## src/rtl/o_writeback_if.sv

```systemverilog
// Vector-in / SRAM-write-out bus of the output write-back stage.
// slave = the stage itself, master = its environment (PE side and O SRAM side).
interface o_writeback_if #(
  parameter int unsigned EMB_DIM = 64,
  parameter int unsigned IN_W    = 16,
  parameter int unsigned WORD_W  = 64,
  parameter int unsigned ADDR_W  = 12
);
  logic                      vld_in;
  logic                      rdy_out;
  logic [EMB_DIM*IN_W-1:0]   vec_in;
  logic                      sram_we;
  logic [ADDR_W-1:0]         sram_addr;
  logic [WORD_W-1:0]         sram_wdata;
  logic                      sram_rdy;

  modport master (
    output vld_in, vec_in, sram_rdy,
    input  rdy_out, sram_we, sram_addr, sram_wdata
  );

  modport slave (
    input  vld_in, vec_in, sram_rdy,
    output rdy_out, sram_we, sram_addr, sram_wdata
  );
endinterface

```

## src/rtl/o_writeback.sv

```systemverilog
// Output write-back: Q8.7 -> Q0.7 conversion, ping-pong row buffer, beat-wise O SRAM writes.
// Optional O_WB_SATURATE_EN selects saturating conversion instead of low-bit wrap.
module o_writeback #(
  parameter int unsigned EMB_DIM = 64,
  parameter int unsigned IN_W    = 16,
  parameter int unsigned OUT_W   = 8,
  parameter int unsigned WORD_W  = 64,
  parameter int unsigned ROWS    = 64,
  parameter int unsigned ADDR_W  = 12
) (
  input  logic              clk,
  input  logic              rst,
  input  logic              start,
  input  logic [ADDR_W-1:0] base_addr,
  o_writeback_if.slave      bus,
  output logic              busy,
  output logic              done
);

  localparam int unsigned ROW_BITS = EMB_DIM * OUT_W;
  localparam int unsigned BEATS    = ROW_BITS / WORD_W;
  localparam int unsigned BEAT_W   = (BEATS > 1) ? $clog2(BEATS) : 1;
  localparam int unsigned ROW_W    = $clog2(ROWS + 1);

  typedef enum logic [1:0] {S_IDLE, S_ACTIVE, S_DONE} state_e;

  state_e               state_q, state_d;
  logic [ROW_BITS-1:0]  buf_q [2];
  logic [ROW_BITS-1:0]  buf_d [2];
  logic [1:0]           full_q, full_d;
  logic                 wr_ptr_q, wr_ptr_d;
  logic                 rd_ptr_q, rd_ptr_d;
  logic [BEAT_W-1:0]    beat_q, beat_d;
  logic [ROW_W-1:0]     row_q, row_d;
  logic [ROW_W-1:0]     acc_q, acc_d;
  logic [ADDR_W-1:0]    addr_q, addr_d;
  logic                 we_q, we_d;
  logic [WORD_W-1:0]    wdata_q, wdata_d;
  logic                 busy_q, busy_d;
  logic                 done_q, done_d;

  logic [ROW_BITS-1:0]  conv_c;
  logic                 rdy_c;
  logic                 accept_c;
  logic                 fire_c;

`ifdef O_WB_SATURATE_EN
  localparam logic signed [IN_W-1:0] SAT_HI = IN_W'((2 ** (OUT_W - 1)) - 1);
  localparam logic signed [IN_W-1:0] SAT_LO = IN_W'(-(2 ** (OUT_W - 1)));

  // Clamp each element into the Q0.7 range.
  always_comb begin
    logic signed [IN_W-1:0] elem;
    elem   = '0;
    conv_c = '0;
    for (int i = 0; i < int'(EMB_DIM); i++) begin
      elem = signed'(bus.vec_in[IN_W*i +: IN_W]);
      if (elem > SAT_HI)      conv_c[OUT_W*i +: OUT_W] = {1'b0, {(OUT_W-1){1'b1}}};
      else if (elem < SAT_LO) conv_c[OUT_W*i +: OUT_W] = {1'b1, {(OUT_W-1){1'b0}}};
      else                    conv_c[OUT_W*i +: OUT_W] = elem[OUT_W-1:0];
    end
  end
`else
  logic vec_unused_c;

  // Keep the low OUT_W bits of each element; upper bits are discarded by design.
  always_comb begin
    conv_c       = '0;
    vec_unused_c = 1'b0;
    for (int i = 0; i < int'(EMB_DIM); i++) begin
      conv_c[OUT_W*i +: OUT_W] = bus.vec_in[IN_W*i +: OUT_W];
      vec_unused_c = vec_unused_c ^ (^bus.vec_in[IN_W*i+OUT_W +: IN_W-OUT_W]);
    end
  end
`endif

  assign rdy_c    = (state_q == S_ACTIVE) && !full_q[wr_ptr_q] && (acc_q < ROW_W'(ROWS));
  assign accept_c = bus.vld_in && rdy_c;
  assign fire_c   = we_q && bus.sram_rdy;

  // Next state; the write port is reloaded from the post-update buffer view so a
  // freshly captured row can issue beat 0 on the very next cycle.
  always_comb begin
    state_d  = state_q;
    buf_d    = buf_q;
    full_d   = full_q;
    wr_ptr_d = wr_ptr_q;
    rd_ptr_d = rd_ptr_q;
    beat_d   = beat_q;
    row_d    = row_q;
    acc_d    = acc_q;
    addr_d   = addr_q;

    unique case (state_q)
      S_IDLE: begin
        if (start) begin
          state_d  = S_ACTIVE;
          addr_d   = base_addr;
          beat_d   = '0;
          row_d    = '0;
          acc_d    = '0;
          full_d   = '0;
          wr_ptr_d = 1'b0;
          rd_ptr_d = 1'b0;
        end
      end
      S_ACTIVE: begin
        if (accept_c) begin
          buf_d[wr_ptr_q]  = conv_c;
          full_d[wr_ptr_q] = 1'b1;
          wr_ptr_d         = ~wr_ptr_q;
          acc_d            = acc_q + ROW_W'(1);
        end
        if (fire_c) begin
          addr_d = addr_q + ADDR_W'(1);
          if (beat_q == BEAT_W'(BEATS - 1)) begin
            beat_d           = '0;
            full_d[rd_ptr_q] = 1'b0;
            rd_ptr_d         = ~rd_ptr_q;
            row_d            = row_q + ROW_W'(1);
            if (row_q == ROW_W'(ROWS - 1)) state_d = S_DONE;
          end else begin
            beat_d = beat_q + BEAT_W'(1);
          end
        end
      end
      S_DONE:  state_d = S_IDLE;
      default: state_d = S_IDLE;
    endcase

    we_d    = full_d[rd_ptr_d];
    wdata_d = buf_d[rd_ptr_d][WORD_W*beat_d +: WORD_W];
    busy_d  = (state_d != S_IDLE);
    done_d  = (state_d == S_DONE);
  end

  always_ff @(posedge clk or negedge rst) begin
    if (!rst) begin
      state_q  <= S_IDLE;
      buf_q[0] <= '0;
      buf_q[1] <= '0;
      full_q   <= '0;
      wr_ptr_q <= 1'b0;
      rd_ptr_q <= 1'b0;
      beat_q   <= '0;
      row_q    <= '0;
      acc_q    <= '0;
      addr_q   <= '0;
      we_q     <= 1'b0;
      wdata_q  <= '0;
      busy_q   <= 1'b0;
      done_q   <= 1'b0;
    end else begin
      state_q  <= state_d;
      buf_q[0] <= buf_d[0];
      buf_q[1] <= buf_d[1];
      full_q   <= full_d;
      wr_ptr_q <= wr_ptr_d;
      rd_ptr_q <= rd_ptr_d;
      beat_q   <= beat_d;
      row_q    <= row_d;
      acc_q    <= acc_d;
      addr_q   <= addr_d;
      we_q     <= we_d;
      wdata_q  <= wdata_d;
      busy_q   <= busy_d;
      done_q   <= done_d;
    end
  end

  assign bus.rdy_out    = rdy_c;
  assign bus.sram_we    = we_q;
  assign bus.sram_addr  = addr_q;
  assign bus.sram_wdata = wdata_q;
  assign busy           = busy_q;
  assign done           = done_q;

endmodule

```

## src/flat_wrapper.sv

```systemverilog
// flat-port wrapper written by rule: the top's interface ports become plain ports
module o_writeback_flat 
#(
  parameter int unsigned EMB_DIM = 64,
  parameter int unsigned IN_W    = 16,
  parameter int unsigned OUT_W   = 8,
  parameter int unsigned WORD_W  = 64,
  parameter int unsigned ROWS    = 64,
  parameter int unsigned ADDR_W  = 12
)
  (clk, rst, start, base_addr, busy, done, bus_vld_in, bus_vec_in, bus_sram_rdy, bus_rdy_out, bus_sram_we, bus_sram_addr, bus_sram_wdata);
  o_writeback_if #(.EMB_DIM(EMB_DIM), .IN_W(IN_W), .WORD_W(WORD_W), .ADDR_W(ADDR_W)) bus_i ();
  input  logic clk;
  input  logic rst;
  input  logic start;
  input  logic [ADDR_W-1:0] base_addr;
  output logic busy;
  output logic done;
  input wire logic [$bits(bus_i.vld_in)-1:0] bus_vld_in;
  input wire logic [$bits(bus_i.vec_in)-1:0] bus_vec_in;
  input wire logic [$bits(bus_i.sram_rdy)-1:0] bus_sram_rdy;
  output wire logic [$bits(bus_i.rdy_out)-1:0] bus_rdy_out;
  output wire logic [$bits(bus_i.sram_we)-1:0] bus_sram_we;
  output wire logic [$bits(bus_i.sram_addr)-1:0] bus_sram_addr;
  output wire logic [$bits(bus_i.sram_wdata)-1:0] bus_sram_wdata;
  assign bus_i.vld_in = bus_vld_in;
  assign bus_i.vec_in = bus_vec_in;
  assign bus_i.sram_rdy = bus_sram_rdy;
  assign bus_rdy_out = bus_i.rdy_out;
  assign bus_sram_we = bus_i.sram_we;
  assign bus_sram_addr = bus_i.sram_addr;
  assign bus_sram_wdata = bus_i.sram_wdata;
  o_writeback #(.EMB_DIM(EMB_DIM), .IN_W(IN_W), .OUT_W(OUT_W), .WORD_W(WORD_W), .ROWS(ROWS), .ADDR_W(ADDR_W)) u_core (.clk(clk), .rst(rst), .start(start), .base_addr(base_addr), .bus(bus_i), .busy(busy), .done(done));
endmodule
```

## config.mk

```make
export PLATFORM = ihp-sg13g2
export DESIGN_NAME = o_writeback_flat
export DESIGN_NICKNAME = d
export VERILOG_FILES = /design/src/rtl/o_writeback_if.sv /design/src/rtl/o_writeback.sv /design/src/flat_wrapper.sv
export SDC_FILE = /design/constraint.sdc
export NUM_CORES = 2
export LEC_CHECK = 0
export BUFFER_PORTS_ARGS = -buffer_cell sg13g2_buf_2
export CAP_MARGIN = 30
export CORE_UTILIZATION = 53
export CTS_CLUSTER_SIZE = 7
export DETAILED_ROUTE_END_ITERATION = 7
export PLACE_DENSITY = 0.86
export SETUP_SLACK_MARGIN = 0.05
export SYNTH_ARGS = -nofsm -noshare
export SYNTH_HDL_FRONTEND = slang
export SYNTH_SLANG_ARGS = --single-unit
```

## constraint.sdc

```tcl
create_clock -name clk -period 2.2 [get_ports clk]
set_clock_uncertainty 0.2 [all_clocks]
set_input_delay 0.33 -clock clk [delete_from_list [all_inputs] [get_ports clk]]
set_output_delay 0.33 -clock clk [all_outputs]
set_load 0.005 [all_outputs]
```

== Word level (Yosys, flattened, before mapping) ==
Cells that the tools add are included.
Word-level totals
  bits in registers: 1126
  bits in latches: 0
  RAM bits: 0
  ROM bits: 0
  output and inout bits: 80
  word-level logic and storage cells: 104
  memories: 0
Cells by class
  add/subtract/negate cells: 4
  $mul: 0
  div/mod/pow operators: 0
  order comparisons: 9
  eq/ne operators: 8
  shift operators: 1
  mux-type cells: 47
  bitwise gates (word level): 7
  reductions and logical operators: 14
Operators by type and width (count)
  1024-bit two-way mux: 2
  512-bit two-way mux: 4
  1024-bit bitwise mux: 1
  512-bit demux with 1-bit select: 1
  512-bit by 10-bit indexed part select with 64-bit output: 1
  7-bit two-way mux: 4
  7-bit one-hot mux with 2 select lines: 2
  12-bit two-way mux: 2
  12-bit one-hot mux with 2 select lines: 1
  2-bit two-way mux: 9
  7-bit by 1-bit adder with 7-bit output, second input constant: 2
  12-bit by 1-bit adder with 12-bit output, second input constant: 1
  1-bit two-way mux: 11
  3-bit two-way mux: 3
  2-bit one-hot mux with 2 select lines: 2
  7-bit by 6-bit == test with 1-bit output, second input constant: 1
  1-bit logical AND: 7
  7-bit less-than comparator, second input constant: 1
  1-bit by 2-bit less-than comparator with 1-bit output, second input constant: 3
  3-bit one-hot mux with 2 select lines: 1
  3-bit AND reduction: 2
  2-bit >= comparator, second input constant: 2
  2-bit by 1-bit != test with 1-bit output, second input constant: 2
  2-bit != test, second input constant: 2
  17 further kinds: 23

== Depth between registers and ports, before layout ==
  depth in word-level cells: 14
  mapped depth: 13

== Least setup slack after synthesis ==
Ideal clock, no wire load.
  path type: input-to-reg
  start: input port bus_sram_rdy
  end: register u_core.wdata_q[10], in the netlist u_core.bus.sram_wdata[10]
  data arrival time: 1.586 ns
  data required time: 1.867 ns
  setup slack: 0.281 ns
  stages: 12
  buffers on the path: 6
  path through: and4_1 > buf_2 > and3_2 > buf_8 > mux2_1 > buf_8 > buf_8 > buf_8 > buf_4 > mux2_1 > a22oi_1 > nand4_1
Between the ends
  cells in the longest elaborated chain, start to end: 8
Ends and longest elaborated chain
  from (decl): line flat_wrapper.sv:21  | input wire logic [$bits(bus_i.sram_rdy)-1:0] bus_sram_rdy;
  1-bit logical AND *: line o_writeback.sv:79  | assign fire_c = we_q && bus.sram_rdy;
  1-bit two-way mux: line o_writeback.sv:114  | if (fire_c) begin
  1-bit one-hot mux with 2 select lines: line o_writeback.sv:94  | unique case (state_q)
  1-bit inverter with 2-bit output (implied by the code): line o_writeback.sv:132  | wdata_d = buf_d[rd_ptr_d][WORD_W*beat_d +: WORD_W];
  512-bit two-way mux (implied by the code) (3 in a row): line o_writeback.sv:132
  512-bit by 10-bit indexed part select with 64-bit output *: line o_writeback.sv:132
  net u_core.wdata_d[10]: line o_writeback.sv:38  | logic [WORD_W-1:0] wdata_q, wdata_d;
  to (signal assigned): line o_writeback.sv:165  | wdata_q <= wdata_d;
  to (decl): line o_writeback.sv:38
The timed path passes the listed nets; every way through them passes the cells marked *. The select of a mux whose other input is x is not followed.
A chain may end at the register's enable or synchronous reset.

== Worst setup path in the final report ==
  start: register u_core.state_q[0]
  end: register u_core.wdata_q[29], in the netlist u_core.bus.sram_wdata[29]
Between the ends
  cells in the longest elaborated chain, start to end: 10
Ends and longest elaborated chain
  from (decl): line o_writeback.sv:27  | state_e state_q, state_d;
  from (signal assigned): line o_writeback.sv:154  | state_q <= state_d;
  2-bit by 1-bit == test with 1-bit output: line o_writeback.sv:77, o_writeback.sv:94
  1-bit logical AND (2 in a row): line o_writeback.sv:77  | assign rdy_c = (state_q == S_ACTIVE) && !full_q[wr_ptr_q] && (acc_q < ROW_W'(ROWS));
  1-bit logical AND: line o_writeback.sv:78  | assign accept_c = bus.vld_in && rdy_c;
  1024-bit two-way mux: line o_writeback.sv:108  | if (accept_c) begin
  1024-bit two-way mux: line o_writeback.sv:94
  512-bit two-way mux (implied by the code) (3 in a row): line o_writeback.sv:132
  512-bit by 10-bit indexed part select with 64-bit output *: line o_writeback.sv:132
  net u_core.wdata_d[29]: line o_writeback.sv:38
Marked as above.

==> reports/results.ini <==
[outcome]
status = finished, violations left
violations = max-fanout violations, negative setup slack

[layout]
finish.utilization_pct = 70.1
final_cells = 5315
regArea_um2 = 55100
fin_area_um2 = 122000
drive_above_1_share_pct = 23.3
syn_to_final_growth_pct = 31.3
fillers = 5911
multi_input_area_um2 = 33100
layout.nets = 6354

[die]
core_um2 = 174000
io_pins = 1121
taps = 0
die_x_um = 453
dieHeight_um = 453
start_util_pct = 53.4
dieArea_um2 = 205000
rows = 110

[synthesis]
ys.flop_type = dfrbpq_1
synth_compound_area_share_pct = 3.84
ys_seq_area_share_pct = 59.5
yosys.area_share.simple_pct = 1.59
syn_area_per_cell_um2 = 26.9
synth.area.top_cells = dfrbpq_1, mux2_1, a22oi_1, buf_8, buf_4
synth_comb_area_leader = multiplexers
synth_top_area_cell = dfrbpq_1
synthCells = 3447
ys_ff_latch = 1125
ys_top_cells_by_count = mux2_1, dfrbpq_1, a22oi_1
synth.most_common_cell = mux2_1
synth.distinct_cells = 33
synthMuxAreaShare_pct = 30.2
netlist_area_um2 = 92700
yosysWarnings = 1
yosysTopAreaCellShare_pct = 59.5
synth_nets = 4488
synth-xor-area-share_pct = 0

[timing]
rsz0062_at_grt = yes
slew_headroom_pct = 83.8
setup_violations = 2
clock.fmax_mhz = 448
finalSetupTns_ns = -0.0346
tightest_slew_ns = 0.406
drv_fanout = 1
fin_crit_ns = 2.23
fin_ws_ns = -0.0324
final-hold-violation-count = 0
period_share_pct = 101
finalMaxSlewViolations = 0

[placed_design]
place_area_um2 = 102000
hpwl_um = 160000
gp_congestion = 0.585
dp_slack_ns = -0.189
dp.cells = 4548
io_buffers = 608

[drt]
vias = 42400
detail-route-antenna-nets = 0
routed_wl_um = 280000
drc = 0
dr.pass1.iters = 7
detail_route.iter0.violations = 4969
wl_per_cell_um = 52.8
vias_per_cell = 7.97

[global_route]
grt_start_max_net_pins = 17
grt_util_all_layers_pct = 16.1
grt_overflow_total = 0
grt_pass1_vias = 41300
grt_pass1_wl_um = 373000
antenna_found_initial = 1

[critical_path]
crit_type = reg2reg
cp.depth = 10
worstPathCellList = nor2b_2, buf_1, a221oi_1, nor2_2, buf_1, nor3_2, buf_8, buf_1, a22oi_1, nand4_1
critical-path-top-delay-family = simple AND/OR/NAND/NOR gates
critical-path-max-stage-delay_ns = 0.29
crit_path_frequent_cell = buf_1
slowest_stage = nand4_1
arrival_ns = 2.25
crit_path_max_fanout = 8
startpoint_type = flop
crit_buf_inv = 4
cp.required_ns = 2.21
worst_setup_path_end_kind = flop
worst-r2r-cell-count = 10

[min_path]
hold_path_depth = 1
min_path_type = reg2reg

[clocking]
clock_latency_ns = 0.42
cts_inserted_buffers = 210
clk_pin_slew_ns = 0.03
cts_root_buf = buf_16
clock_sinks = 1125
cts_htree_levels = 5
clock_path_buffers = 4
cts_tree = done

[run]
drv_cap = 0

[pwr]
worst_ir_drop_vdd_uv = 15100
p_leak_nw = 4730
power.density_nw_per_um2 = 790

## final timing paths
kind / start / slack, ns / endpoint
setup / recovery: u_core.state_q[0]$_DFF_PN0_ / -0.03 / u_core.bus.sram_wdata[29]$_DFF_PN0_
min in group asynchronous: rst / 0.24 / u_core.buf_q[973]$_DFF_PN0_
hold / removal: u_core.acc_q[2]$_DFFE_PN0P_ / 0.11 / u_core.acc_q[2]$_DFFE_PN0P_
hold reg to reg: u_core.acc_q[2]$_DFFE_PN0P_ / 0.11 / u_core.acc_q[2]$_DFFE_PN0P_
setup reg to reg: u_core.state_q[0]$_DFF_PN0_ / -0.03 / u_core.bus.sram_wdata[29]$_DFF_PN0_
max in group asynchronous: rst / 0.82 / u_core.buf_q[903]$_DFF_PN0_
## metal layers
metal   GRT usage, %  wire, um  vias to the layer above
Metal3          23.3    110000                     3441
Metal5        0.0166       698                        -
Metal2          40.2    136000                    21400
Metal1             -         -                    17400
Metal4          2.70     33300                      104
## registers in the layout, indices dropped and copies added, names as in the netlist
register               count
u_core.bus.sram_addr      12
u_core.state_q             1
u_core.acc_q               7
u_core.bus.sram_we         1
u_core.row_q               7
u_core.beat_q              3
u_core.bus.sram_wdata     64
u_core.full_q              2
u_core.wr_ptr_q            1
u_core.busy                1
u_core.rd_ptr_q            1
u_core.done                1
u_core.buf_q            1024
## kinds of logic after synthesis
kind of cell           after synthesis
DFF                               1125
and+or+nand+nor                    150
muxes                             1542
AOI/OAI and AO/OA                  338
buffers and inverters              292
## where the power goes
group | internal [mW] | switching, mW
sequential | 41.8 | 2.78
clock | 14.0 | 7.28
combinational | 15.9 | 14.4
## cell type report
class	instances	area share [%]
flip-flops and latches	1125	45.3
clock inverters	2	0.00894
clock buffers	211	7.86
repair buffers	1926	19.6
diodes	1	0.00447
inverters	20	0.0969
multi-input cells	2030	27.2
## cells in the final DEF, fill, tap and decap left out, drive strengths merged
master / netlist / routed
a21oi: 23 / 23
dlygate4sd3: 0 / 524
a22oi: 262 / 262
a21o: 4 / 4
and4: 2 / 2
mux2: 1542 / 1542
nor4: 1 / 1
nor2b: 3 / 3
a221oi: 1 / 1
and2: 3 / 3
nand3: 15 / 15
o21ai: 48 / 48
nor2: 13 / 13
antennanp: 0 / 1
and3: 6 / 6
nand2: 22 / 22
or2: 1 / 1
buf: 272 / 1613
or3: 1 / 1
inv: 20 / 22
nand4: 66 / 66
nor3: 11 / 11
nand3b: 1 / 1
dfrbpq: 1125 / 1125
nand2b: 5 / 5
## per-stage QoR
stage	power (mW)	hold WS, ns
detailed placement	69.6	0.0760
floorplan	61.6	0.0564
global route	98.4	0.102
finish	96.1	0.108
global placement	68.7	0.0667
CTS	91.2	0.0276
## timing repair
action | in CTS | in global routing
setup buffers | 1 | 29
resized for setup | 6 | 191
hold buffers | 524 | 0
endpoints found under the hold margin | 1036 | 0
endpoints found under the setup margin | 41 | 65
pin swaps | 1 | 49
(Power assumes the default switching activity.)
